==> src/rtl/store_commit_drainer.sv <==
// store_commit_drainer: walks the store-queue head, writes each committed
// store into the D-cache (valid/ack/nack), waits out refills on a miss and
// hands each freed entry back to the store queue.
module store_commit_drainer #(
  parameter int ENTRY_NUM    = 16,
  parameter int COMMIT_WIDTH = 2,
  parameter int ADDR_WIDTH   = 32,
  parameter int DATA_WIDTH   = 32,
  parameter int LOCK_CYCLES  = 5,
  localparam int IDX_W = $clog2(ENTRY_NUM),
  localparam int CW_W  = $clog2(COMMIT_WIDTH + 1),
  localparam int BE_W  = DATA_WIDTH / 8
) (
  input  logic                  clk,
  input  logic                  rst_n,
  input  logic [CW_W-1:0]       commitCount,
  output logic [IDX_W-1:0]      sqHeadPtr,
  input  logic [ADDR_WIDTH-3:0] sqAddr,
  input  logic [DATA_WIDTH-1:0] sqData,
  input  logic [BE_W-1:0]       sqByteWE,
  input  logic                  sqCondEnabled,
  output logic                  dcWriteReq,
  output logic [ADDR_WIDTH-1:0] dcWriteAddr,
  output logic [DATA_WIDTH-1:0] dcWriteData,
  output logic [BE_W-1:0]       dcWriteByteWE,
  input  logic                  dcWriteAck,
  input  logic                  dcWriteNack,
  input  logic                  dcMissDone,
  output logic                  releaseValid,
  output logic [IDX_W:0]        pendingCount,
  output logic                  drainEmpty
);

  // One spare bit over the pending width so an overflowing commit is visible.
  localparam int PW   = IDX_W + 2;
  localparam int LK_W = $clog2(LOCK_CYCLES + 2);

  typedef enum logic [1:0] {
    IDLE      = 2'd0,
    REQ       = 2'd1,
    WAIT_MISS = 2'd2,
    LOCK      = 2'd3
  } state_t;

  state_t            state_reg, state_next;
  logic [IDX_W-1:0]  head_reg;
  logic [IDX_W:0]    pending_reg;
  logic [IDX_W:0]    pending_next;
  logic [PW-1:0]     pend_sum;
  logic [LK_W-1:0]   lock_reg;
  logic              write_req;
  logic              release_valid;

  // Pending entries after this cycle's commits and release are both applied.
  always_comb begin
    pend_sum     = PW'(pending_reg) + PW'(commitCount) - PW'(release_valid);
    pending_next = pend_sum[IDX_W:0];
  end

  // State register.
  always_ff @(posedge clk or negedge rst_n) begin
    if (!rst_n) begin
      state_reg <= IDLE;
    end else begin
      state_reg <= state_next;
    end
  end

  // Next-state logic. The lock phase is sized so that a refill completing in
  // cycle t yields the retry request in cycle t+LOCK_CYCLES; with one or zero
  // lock cycles the lock phase is skipped entirely.
  always_comb begin
    state_next = state_reg;
    case (state_reg)
      IDLE: begin
        if (pending_reg != '0) state_next = REQ;
      end
      REQ: begin
        if (release_valid) begin
          state_next = (pending_next != '0) ? REQ : IDLE;
        end else if (dcWriteNack) begin
          state_next = WAIT_MISS;
        end
      end
      WAIT_MISS: begin
        if (dcMissDone) state_next = (LOCK_CYCLES <= 1) ? REQ : LOCK;
      end
      LOCK: begin
        if (lock_reg <= LK_W'(1)) state_next = REQ;
      end
      default: state_next = IDLE;
    endcase
  end

  // Outputs: a write is requested only for a live head entry; a failed
  // store-conditional is released without touching the cache. Ack wins
  // over a simultaneous nack.
  always_comb begin
    write_req     = (state_reg == REQ) && sqCondEnabled;
    release_valid = (state_reg == REQ) && (!sqCondEnabled || dcWriteAck);
    dcWriteReq    = write_req;
    releaseValid  = release_valid;
    dcWriteAddr   = write_req ? {sqAddr, 2'b00} : '0;
    dcWriteData   = write_req ? sqData : '0;
    dcWriteByteWE = write_req ? sqByteWE : '0;
    sqHeadPtr     = head_reg;
    pendingCount  = pending_reg;
    drainEmpty    = (pending_reg == '0) && (state_reg == IDLE);
  end

  // Head pointer, pending counter and lock countdown. The head wraps
  // naturally because ENTRY_NUM is a power of two.
  always_ff @(posedge clk or negedge rst_n) begin
    if (!rst_n) begin
      head_reg    <= '0;
      pending_reg <= '0;
      lock_reg    <= '0;
    end else begin
      pending_reg <= pending_next;
      if (release_valid) head_reg <= head_reg + IDX_W'(1);
      if (state_reg == WAIT_MISS && dcMissDone) begin
        lock_reg <= LK_W'(LOCK_CYCLES - 1);
      end else if (state_reg == LOCK && lock_reg != '0) begin
        lock_reg <= lock_reg - LK_W'(1);
      end
    end
  end

  // Committing more stores than the queue can hold is a protocol error.
  a_no_overflow: assert property (@(posedge clk) disable iff (!rst_n)
    pend_sum <= PW'(ENTRY_NUM));

  // The cache must never accept and reject the same write.
  a_ack_nack_excl: assert property (@(posedge clk) disable iff (!rst_n)
    !(dcWriteAck && dcWriteNack));

  // Commit never reports more stores than its width.
  a_commit_range: assert property (@(posedge clk) disable iff (!rst_n)
    int'(commitCount) <= COMMIT_WIDTH);

endmodule

==> config.mk <==
export PLATFORM = asap7
export DESIGN_NAME = store_commit_drainer
export DESIGN_NICKNAME = d
export VERILOG_FILES = /design/src/rtl/store_commit_drainer.sv
export SDC_FILE = /design/constraint.sdc
export NUM_CORES = 1
export LEC_CHECK = 0
export BUFFER_PORTS_ARGS = -buffer_cell BUFx2_ASAP7_75t_R
export CORE_MARGIN = 0.5
export CORE_UTILIZATION = 39
export CORNER = TC
export CTS_BUF_LIST = BUFx8_ASAP7_75t_R
export CTS_CLUSTER_DIAMETER = 8
export DETAILED_ROUTE_END_ITERATION = 16
export GPL_TIMING_DRIVEN = 1
export PLACE_DENSITY = 0.91
export REMOVE_ABC_BUFFERS = 1
export SYNTH_ARGS = -nofsm -noshare
export SYNTH_HDL_FRONTEND = slang
export SYNTH_SLANG_ARGS = --single-unit
==> constraint.sdc <==
# times in ps, capacitances in fF
create_clock -name clk -period 444 [get_ports clk]
set_input_delay 44.4 -clock clk [delete_from_list [all_inputs] [get_ports clk]]
set_output_delay 44.4 -clock clk [all_outputs]
set_load 1 [all_outputs]
**Word-level counts from Yosys, hierarchy flattened**

Index checks and enable logic that the tools add are counted.
W data, S select, Z words.

- Equality and inequality tests: 7
- Shifts and indexed selects: 0
- Multiply operators: 0
- Order comparisons: 1
- Bitwise logic cells: 0
- $add $sub $neg: 4
- Reductions and logical operators: 14
- Mux-type cells: 12
- Div/mod/pow operators: 0

Operators with widths:

| operator | count |
|---|---|
| $mux W32 | 2 |
| $mux W2 | 5 |
| $reduce_bool A5 Y1 | 2 |
| $pmux W2 S4 | 1 |
| $mux W3 | 2 |
| $ne A2 B2 Y1 const B | 3 |
| $add A5 B2 Y5 | 1 |
| $logic_and A1 B1 Y1 | 5 |
| $logic_not A5 Y1 | 1 |
| $sub A5 B1 Y5 | 1 |
| $add A4 B1 Y4 const B | 1 |
| $eq A2 B2 Y1 const B | 2 |
| $mux W4 | 1 |
| $reduce_and A4 Y1 | 1 |
| $le A3 B1 Y1 const B | 1 |
| $ne A3 B3 Y1 const B | 1 |
| $reduce_bool A3 Y1 | 1 |
| $sub A3 B1 Y3 const B | 1 |
| $eq A2 B1 Y1 const B | 1 |
| $logic_not A2 Y1 | 1 |
| $reduce_bool A2 Y1 | 1 |
| $logic_not A1 Y1 | 1 |
| $logic_or A1 B1 Y1 | 1 |
| $mux W1 | 1 |

- Bits in writable memories: 0
- Bits in registers: 14
- Output and inout port bits: 80
- Memory bits (read-only): 0
- Memories: 0
- Bits in latches: 0
- Input bits: 74

**Logic depth before layout (Yosys ltp)**

Gate-level depths: netlist of run 1.

- Depth in word-level cells: 8
- Gate-level depth with buffers: 12
- Mapped depth without buffers: 11

**Least setup slack after synthesis of run 1**

Ideal clock, no wire load.

- Path type: reg-to-reg
- Start point: register state_reg[0]
- End point: register state_reg[0]
- Path buffers: 1
- Clock period less this slack: 413.9 ps
- Stages on the path, launching flop included: 12
- Arrival time: 405.6 ps
- Required time: 435.7 ps
- Path slack: 30.1 ps
- Cells stage by stage: DFFASRHQNx1 > INVx3 > OA211x2 > BUFx6f > XNOR2x2 > AND2x2 > FAx1 > XOR2x2 > XNOR2x2 > OR4x1 > OR4x1 > OA21x2

- Cells in the longest elaborated chain, start to end: 7
- Elaborated cells on any way between the ends: 15

RTL lines:

| element | line | source |
|---|---|---|
| start: declaration | 45 | `state_t state_reg, state_next;` |
| start signal: assignment | 65 | `state_reg <= state_next;` |
| $eq A2 B1 Y1 | 100 | `release_valid = (state_reg == REQ) && (!sqCondEnabled \|\| dcWriteAck);` |
| $logic_and A1 B1 Y1 | 100 |  |
| via releaseValid | 29 | `output logic releaseValid,` |
| $sub A5 B1 Y5 | 56 | `pend_sum = PW'(pending_reg) + PW'(commitCount) - PW'(release_valid);` |
| via pend_sum[2] | 49 | `logic [PW-1:0] pend_sum;` |
| $reduce_bool A5 Y1 | 80 | `state_next = (pending_next != '0) ? REQ : IDLE;` |
| $mux W1 | 80 |  |
| $mux W2 | 79 | `if (release_valid) begin` |
| $pmux W2 S4 | 74 | `case (state_reg)` |

The timed path passes the listed nets, and every way through them passes these cells.
A chain may end at the register's enable or synchronous reset.

**Worst setup path in the final report of run 1**

- Start point: register state_reg[0]
- End point: register state_reg[0]

- Cells in the longest elaborated chain, start to end: 7
- Elaborated cells on any way between the ends: 15

RTL lines:

| element | line |
|---|---|
| $eq A2 B1 Y1 | 100 |
| $logic_and A1 B1 Y1 | 100 |
| $sub A5 B1 Y5 | 56 |
| via pend_sum[2] | 49 |
| $reduce_bool A5 Y1 | 80 |
| $mux W1 | 80 |
| $mux W2 | 79 |
| $pmux W2 S4 | 74 |

The timed path passes the listed nets, and every way through them passes these cells.

==> results of run 1 <==
-- final cells by class --
type / instances / area (um2)
inverter: 22 / 0.9914
fill: 264 / 14.59
tie: 16 / 0.6998
timing repair buffer: 155 / 11.42
sequential: 14 / 5.307
tap: 50 / 1.458
multi-input combinational: 119 / 12.03
clock buffer: 3 / 0.5249
-- critical path, stage by stage, from the launching register on --
cell and delay (ps):
DFFASRHQNx1 65, INVx3 14, OA211x2 40, XNOR2x2 33, AND2x2 24, FAx1 28
XOR2x2 41, XNOR2x2 35, OR4x1 38, OR4x1 39, OA21x2 25
-- layer usage --
metal	wire, um	vias to the layer above
M3	240	200
M6	0	0
M2	179	996
M5	60	0
M7	0	-
M4	85	86
M1	-	822
-- power groups by stage --
stage | registers, mW | logic, mW | clock network, mW
final | 0.0878 | 0.276 | 0.0351
after global routing | 0.0896 | 0.288 | 0.0366
after CTS | 0.0880 | 0.276 | 0.0353
after detailed placement | 0.0888 | 0.275 | 0
after global placement | 0.0880 | 0.271 | 0
after floorplan | 0.0883 | 0.190 | 0
-- placed cells by master (no fill, tap or decap) --
cell type / netlist / layout
TIELOx1: 1 / 2
OAI21x1: 4 / 4
AO22x1: 1 / 1
OA211x2: 2 / 2
OR3x1: 2 / 2
BUFx3: 0 / 3
OR5x1: 1 / 1
NAND2x1: 2 / 2
XNOR2x2: 8 / 8
AND2x2: 70 / 70
AND5x1: 1 / 1
AOI22x1: 1 / 1
OA21x2: 3 / 3
AO21x2: 1 / 1
OR4x1: 3 / 3
NAND2x2: 1 / 1
AO21x1: 5 / 5
BUFx8: 0 / 3
AO32x1: 1 / 1
AND4x1: 2 / 2
BUFx2: 10 / 151
BUFx6f: 1 / 1
NAND3x1: 1 / 1
TIEHIx1: 1 / 14
AOI211x1: 1 / 1
INVx1: 21 / 21
DFFASRHQNx1: 14 / 14
AND3x1: 2 / 2
INVx3: 1 / 1
OA22x2: 1 / 1
NOR2x1: 3 / 3
XOR2x2: 2 / 2
FAx1: 1 / 1
-- worst min path at each step --
stage	start	to	slack (ps)	cells after the start
after CTS	rst_n	sqHeadPtr[0]	7	1
after detailed placement	rst_n	sqHeadPtr[0]	53	1
after floorplan	rst_n	lock_reg[0]	23	0
final	rst_n	pendingCount[0]	6	1
after global routing	rst_n	sqHeadPtr[0]	6	1
after global placement	rst_n	sqHeadPtr[0]	52	1
-- cell families after synthesis --
| group | Yosys count |
|---|---|
| adders and majority gates | 1 |
| xor gates and xnor gates | 10 |
| and+or+nand+nor | 88 |
| DFF | 14 |
| other | 2 |
| AOI/OAI and AO/OA | 20 |
| buffers and inverters | 33 |
-- stage by stage --
step | util | hold WS [ps] | instances | area, um2
after CTS | 0.6896 | 7.040 | 379 | 32.43
after detailed placement | 0.6785 | 53.28 | 376 | 31.90
after floorplan | - | 23.24 | 171 | 19.03
after global routing | 0.6896 | 6.190 | 379 | 32.43
after global placement | 0.6785 | 52.36 | 376 | 31.90
final | 0.6896 | 6.045 | 379 | 32.43
==> flow_summary.json, run 1 <==
{
  "r2r.worst_path.cells": 10,
  "relSlewSlack": 0.7015,
  "area_delta_synth_final_pct": 68.11,
  "drv_slew": 0,
  "cts_tree": "built",
  "io_buffers": 151,
  "clkPwrFrac": 0.088,
  "min_path_type": "input pin to async pin",
  "drt-initial-drc-count": 39,
  "drive_gt1_frac": 0.7508,
  "regToRegStartpoint": "state_reg[0]",
  "drcViolationCount": 0,
  "core_um2": 47.02,
  "initial_utilization": 0.4102,
  "timing.final.crit_period_ps": 388.5,
  "synth_common_cells": "AND2x2 (70), INVx1 (21), DFFASRHQNx1 (14)",
  "avgSynthCellArea_um2": 0.1148,
  "synthMostInstantiatedCell": "AND2x2",
  "cts_setup_buffers": 0,
  "die_h_um": 8.032,
  "rsz0062_at_grt": "no",
  "synth-simple-area-share": 0.4127,
  "io_pins": 154,
  "std_cell_rows": 25,
  "antenna_left": 0,
  "vias_per_cell": 5.551,
  "gp_congestion": 0.5430,
  "cts_buffer_depth": 2,
  "hold_violations": 0,
  "fin_total_pwr_mw": 0.3985,
  "status": "finished clean",
  "nets": 406,
  "track_usage": 0.1079,
  "grt_pass1_vias": 2037,
  "grt_overflow": 0,
  "crit_path_end_kind": "flip-flop",
  "powerDensity_nw_per_um2": 12290,
  "synth-xor-area-share": 0.08314,
  "worst_slack_ps": 55.46,
  "grt_max_degree": 71,
  "crit_type": "flip-flop to flip-flop",
  "vias": 2104,
  "fin_crit_sh": 0.8751,
  "grtUsagem2": 0.2126,
  "clock_latency_ps": 43,
  "synth-main-ff-cell": "DFFASRHQNx1",
  "grt_util_m4": 0.05110,
  "wl_per_cell_um": 1.493,
  "worstPathMaxFanout": 5,
  "grtUsagem3": 0.2060,
  "grt_first_pass_wirelength_um": 904,
  "fmax_ghz": 2.574,
  "reg2reg_slack_ps": 55,
  "synth_top_area_share": 0.3175,
  "post_cts_resized": 0,
  "arrival_ps": 427,
  "htreeDepth": 1,
  "dp_hpwl_um": 491.2,
  "cts_buffers": 3,
  "yosys.area.top_type": "AND2x2",
  "ys_seq_area_frac": 0.2751,
  "busiest_layer": "M2",
  "power_leakage_nw": 28.86,
  "largest_register_ffs": 5,
  "synth_cell_types": 31,
  "setup_viol": 0,
  "seq_power_share": 0.220,
  "switching_power_mw": 0.1520,
  "crit_end": "state_reg[0]",
  "internal_power_mw": 0.2465,
  "cts_hold_buf": 0,
  "clkTransAtPathRegs_ps": 12,
  "combPwrFrac": 0.692,
  "ys_ff_latch": 14,
  "diodes": 0,
  "die-area_um2": 64.51,
  "dp_slack_ps": 56.42,
  "synth_area_leaders": "AND2x2 (32%), DFFASRHQNx1 (28%), XNOR2x2 (6.7%), INVx1 (4.8%), BUFx2 (3.8%)",
  "first_pass_iters": 2,
  "cap_violations": 0,
  "vdd.ir_drop.worst_uv": 2583,
  "setup.worst_path.start": "state_reg[0]",
  "cts_root_buffer": "BUFx8",
  "worstMarginPinSlew_ps": 95.52,
  "synth_comb_area_leader": "simple AND/OR/NAND/NOR gates",
  "syn_inst": 168,
  "drt_wl_total_um": 566,
  "required_ps": 482,
  "synth_compound_gate_area_share": 0.1172,
  "swShare": 0.3813,
  "finalSetupTns_ps": 0,
  "ys_warn_count": 1,
  "synth_area_um2": 19.29,
  "cts_sinks": 14,
  "clock_skew_ps": 1.310,
  "async_reset_ff_frac": 1.000,
  "die_w_um": 8.032,
  "r2r_end": "state_reg[0]",
  "synth_fa_ha_area_frac": 0.01058,
  "start_kind": "flip-flop"
}
No activity file was read; power rests on OpenSTA's default activity.
==> inputs of run 2 (changes only) <==
--- a/config.mk
+++ b/config.mk
@@ -14,7 +14,6 @@
 export DETAILED_ROUTE_END_ITERATION = 16
 export GPL_TIMING_DRIVEN = 1
 export PLACE_DENSITY = 0.91
-export REMOVE_ABC_BUFFERS = 1
 export SYNTH_ARGS = -nofsm -noshare
 export SYNTH_HDL_FRONTEND = slang
 export SYNTH_SLANG_ARGS = --single-unit
==> run 2 against run 1 <==
Against the previous run: combinational power decreased by 2%; critical path depth unchanged; largest cell class unchanged; count of clock-buffer cells in the layout unchanged; register-to-register slack got worse by 20 ps; flip-flop and latch count did not move; fmax shrank 4.9%; sequential power barely moved; clock power is 1% lower; wire length fell by 7.1%; worst hold slack got worse by 0.097 ps; final cell count fell by 0.26%.
==> flow_summary.json, run 2 (synthesis results as in run 1) <==
{
  "fin_crit_sh": 0.9201,
  "min_path_type": "input pin to async pin",
  "grt_overflow": 0,
  "die_h_um": 8.032,
  "switching_power_mw": 0.1491,
  "hold_violations": 0,
  "cts_sinks": 14,
  "vias": 2027,
  "largest_register_ffs": 5,
  "core_um2": 47.02,
  "crit_path_end_kind": "flip-flop",
  "crit_type": "flip-flop to flip-flop",
  "combPwrFrac": 0.689,
  "final_common_cell": "BUFx2",
  "vias_per_cell": 5.362,
  "seq_power_share": 0.223,
  "worstMarginPinSlew_ps": 129.8,
  "regToRegStartpoint": "state_reg[0]",
  "htreeDepth": 1,
  "gp_congestion": 0.5588,
  "grt_first_pass_wirelength_um": 840,
  "die_w_um": 8.032,
  "io_pins": 154,
  "cts_root_buffer": "BUFx8",
  "cap_violations": 0,
  "place_area_um2": 31.76,
  "arrival_ps": 447,
  "worstPathMaxFanout": 8,
  "internal_power_mw": 0.2443,
  "drv_slew": 0,
  "track_usage": 0.09871,
  "timing.final.crit_period_ps": 408.5,
  "cts_buffer_depth": 2,
  "cts_setup_buffers": 0,
  "cts_buffers": 3,
  "clock_latency_ps": 43,
  "fmax_ghz": 2.448,
  "clock_skew_ps": 1.271,
  "crit_chain": "INVx3, OA211x2, XNOR2x2, AND2x2, FAx1, XOR2x2, XNOR2x2, OR4x1, OR4x1, OA21x2",
  "first_pass_iters": 3,
  "drt_wl_total_um": 526,
  "start_kind": "flip-flop",
  "rsz0062_at_grt": "no",
  "std_cell_rows": 25,
  "relSlewSlack": 0.5942,
  "diodes": 0,
  "dp_hpwl_um": 465.6,
  "cts_hold_buf": 0,
  "whs_ps": 5.948,
  "die-area_um2": 64.51,
  "grt_max_degree": 61,
  "drive_gt1_frac": 0.7500,
  "required_ps": 482,
  "finalSetupTns_ps": 0,
  "drt-initial-drc-count": 8,
  "stdcell_area_um2": 32.28,
  "setup.worst_path.start": "state_reg[0]",
  "clkPwrFrac": 0.088,
  "wl_per_cell_um": 1.392,
  "fin_total_pwr_mw": 0.3934,
  "drcViolationCount": 0,
  "initial_utilization": 0.4102,
  "clkTransAtPathRegs_ps": 12,
  "area_delta_synth_final_pct": 67.35,
  "powerDensity_nw_per_um2": 12190,
  "swShare": 0.3789,
  "antenna_left": 0,
  "crit_slowest_cell": "DFFASRHQNx1",
  "setup_viol": 0,
  "post_cts_resized": 0,
  "vdd.ir_drop.worst_uv": 2779,
  "grt_pass1_vias": 1967,
  "io_buffers": 151,
  "cts_tree": "built",
  "mostFrequentLayoutCells": "BUFx2 (151), AND2x2 (70), INVx1 (21), DFFASRHQNx1 (14), TIEHIx1 (14)",
  "cpPeakStageDelay_ps": 65,
  "status": "finished clean",
  "power_leakage_nw": 28.64,
  "nets": 405
}
==> run 2: through the flow <==
step	setup WS, ps	utilization	instances
final	35.47	0.6865	378
after global routing	26.30	0.6865	378
after CTS	36.62	0.6865	378
after detailed placement	37.04	0.6753	375
after global placement	42.04	0.6753	375
after floorplan	30.06	-	182
==> run 2: critical path, delay by kind of cell, from the launching register on <==
family	cells	cell delay, ps
AO/OA/AOI/OAI	2	77
XOR/XNOR	3	117
adder cells (fa/ha/maj)	1	28
buffers and inverters	1	14
flip-flops	1	65
AND/OR/NAND/NOR	3	99
==> run 2: area by class of cell <==
cell class	instances	area (um2)
fill	260	14.74
multi-input combinational	119	12.03
timing repair buffer	154	11.27
sequential	14	5.307
tap	50	1.458
inverter	22	0.9914
tie	16	0.6998
clock buffer	3	0.5249
==> run 2: worst paths after layout <==
kind	end	slack (ps)	cells past startpoint
max	state_reg[0]	35	10
min	lock_reg[2]	6	1
max reg2reg	state_reg[0]	35	10
min reg2reg	lock_reg[1]	76	3
max in group asynchronous	lock_reg[1]	424	1
min in group clk	state_reg[1]	40	3
==> run 2: power by group through the flow <==
| stage | clock network [mW] | logic (mW) | registers, mW |
|---|---|---|---|
| floorplan | 0 | 0.195 | 0.0883 |
| global placement | 0 | 0.268 | 0.0880 |
| detailed placement | 0 | 0.271 | 0.0884 |
| CTS | 0.0346 | 0.272 | 0.0877 |
| global route | 0.0363 | 0.284 | 0.0895 |
| finish | 0.0346 | 0.271 | 0.0876 |
==> run 2: layer usage <==
layer,GRT usage,routed length (um)
M6,0,0
M3,0.1751,219
M7,0,0
M4,0.03912,72
M2,0.2097,172
M5,0.06420,62
==> inputs of run 3 (changes only) <==
--- a/config.mk
+++ b/config.mk
@@ -6,6 +6,7 @@
 export NUM_CORES = 1
 export LEC_CHECK = 0
 export BUFFER_PORTS_ARGS = -buffer_cell BUFx2_ASAP7_75t_R
+export CORE_ASPECT_RATIO = 1.75
 export CORE_MARGIN = 0.5
 export CORE_UTILIZATION = 39
 export CORNER = TC
@@ -17,3 +18,4 @@
 export SYNTH_ARGS = -nofsm -noshare
 export SYNTH_HDL_FRONTEND = slang
 export SYNTH_SLANG_ARGS = --single-unit
+export TNS_END_PERCENT = 100
==> run 3 against run 2 <==
Against the previous run: combinational power about the same; sequential share of layout area decreased by 0.35 points; critical path depth unchanged; highest routed layer unchanged; critical path type unchanged; global-route usage about the same; critical endpoint unchanged; flip-flop and latch count unchanged; total power increased by 2.5%; wire length decreased by 0.19%; final cell count increased by 5.0%; count of clock-buffer cells in the layout increased by 1.
==> flow_summary.json, run 3 (synthesis results as in run 1) <==
{
  "grt_overflow": 0,
  "cpPeakStageDelay_ps": 66,
  "vias": 1993,
  "grt_first_pass_wirelength_um": 856,
  "cts_tree": "built",
  "die_h_um": 10.30,
  "clkPwrFrac": 0.107,
  "seq_power_share": 0.219,
  "ff_latch_area_um2": 5.307,
  "combPwrFrac": 0.675,
  "drive_gt1_frac": 0.7508,
  "vdd.ir_drop.worst_uv": 6780,
  "n_fill_cell": 285,
  "fin_cells": 397,
  "drt-initial-drc-count": 11,
  "io_pins": 154,
  "worstMarginPinSlew_ps": 135.7,
  "start_kind": "flip-flop",
  "crit_chain": "INVx3, OA211x2, XNOR2x2, AND2x2, FAx1, XOR2x2, XNOR2x2, OR4x1, OR4x1, OA21x2",
  "swShare": 0.3753,
  "place_area_um2": 32.28,
  "dp_hpwl_um": 473.3,
  "powerDensity_nw_per_um2": 12230,
  "cts_sinks": 14,
  "stdcell_area_um2": 32.98,
  "grt_pass1_vias": 1990,
  "die-area_um2": 65.07,
  "hold_violations": 0,
  "status": "finished clean",
  "switching_power_mw": 0.1514,
  "largest_register_ffs": 5,
  "vias_per_cell": 5.020,
  "io_buffers": 151,
  "diodes": 0,
  "post_cts_resized": 0,
  "cts_buffer_depth": 2,
  "fin_crit_sh": 0.9204,
  "arrival_ps": 448,
  "mostFrequentLayoutCells": "BUFx2 (151), AND2x2 (70), INVx1 (21), DFFASRHQNx1 (14), TIEHIx1 (14)",
  "htreeDepth": 1,
  "setup_viol": 0,
  "cts_root_buffer": "BUFx8",
  "clock_skew_ps": 1.157,
  "min_path_type": "input pin to async pin",
  "first_pass_iters": 3,
  "cts_hold_buf": 0,
  "worst_slack_ps": 35.36,
  "crit_path_end_kind": "flip-flop",
  "drcViolationCount": 0,
  "worstPathMaxFanout": 8,
  "antenna_left": 0,
  "cts_setup_buffers": 0,
  "track_usage": 0.09859,
  "power_leakage_nw": 28.88,
  "crit_slowest_cell": "DFFASRHQNx1",
  "nets": 405,
  "die_w_um": 6.316,
  "finalSetupTns_ps": 0,
  "crit_type": "flip-flop to flip-flop",
  "final_common_cell": "BUFx2",
  "drv_slew": 0,
  "wl_per_cell_um": 1.322,
  "dp_slack_ps": 36.67,
  "dp.cells": 393,
  "clock_latency_ps": 43,
  "initial_utilization": 0.4011,
  "rsz0062_at_grt": "no",
  "required_ps": 483,
  "clkTransAtPathRegs_ps": 13,
  "grt_max_degree": 68,
  "core_um2": 48.08,
  "fmax_ghz": 2.447,
  "area_delta_synth_final_pct": 70.98,
  "cap_violations": 0,
  "relSlewSlack": 0.5760,
  "multi_input_area_um2": 12.03,
  "gp_congestion": 0.5183,
  "internal_power_mw": 0.2520,
  "fin_total_pwr_mw": 0.4035,
  "std_cell_rows": 34,
  "drt_wl_total_um": 525,
  "timing.final.crit_period_ps": 408.6,
  "cts_buffers": 3
}
[run 3: cell count changes in the layout (fill, tap and decap cells not counted), sizes merged]
cell / change
BUF: +1
[run 3: critical path, delay by kind of cell, from the launching register on]
family,cells,cell delay (ps)
AO/OA/AOI/OAI,2,77
XOR/XNOR,3,117
adder cells (fa/ha/maj),1,29
buffers and inverters,1,14
flip-flops,1,66
AND/OR/NAND/NOR,3,99
[run 3: metal layers]
layer | wire, um | global-route usage
M2 | 147 | 0.1717
M3 | 256 | 0.2051
M4 | 78 | 0.05123
M5 | 43 | 0.05253
M6 | 0 | 0
M7 | 0 | 0
[run 3: area by class of cell]
cell class / instances / area share
Multi-Input combinational cell: 119 / 0.3647
Timing Repair Buffer: 154 / 0.3417
Sequential cell: 14 / 0.1609
Tap cell: 68 / 0.06012
Inverter: 22 / 0.03006
Clock buffer: 4 / 0.02122
Tie cell: 16 / 0.02122
[run 3: through the flow]
step,util,hold slack [ps]
final,0.6859,4.885
after global routing,0.6859,6.024
after CTS,0.6859,5.562
after detailed placement,0.6713,51.87
after global placement,0.6713,51.23
after floorplan,-,23.24
[run 3: power by group through the flow]
stage | logic, mW | clock network, mW | registers, mW
after floorplan | 0.195 | 0 | 0.0883
after global placement | 0.268 | 0 | 0.0884
after detailed placement | 0.273 | 0 | 0.0891
after CTS | 0.274 | 0.0432 | 0.0883
after global routing | 0.285 | 0.0446 | 0.0897
final | 0.272 | 0.0431 | 0.0882
[run 3: path summary, 6_finish.rpt]
check | startpoint | to | slack [ps] | cells past startpoint
min reg2reg | lock_reg[1] | lock_reg[1] | 77 | 3
max in group asynchronous | rst_n | pendingCount[3] | 425 | 1
min in group clk | dcWriteAck | state_reg[1] | 38 | 3
min | rst_n | sqHeadPtr[2] | 5 | 1
max reg2reg | state_reg[0] | state_reg[0] | 35 | 10
max | state_reg[0] | state_reg[0] | 35 | 10
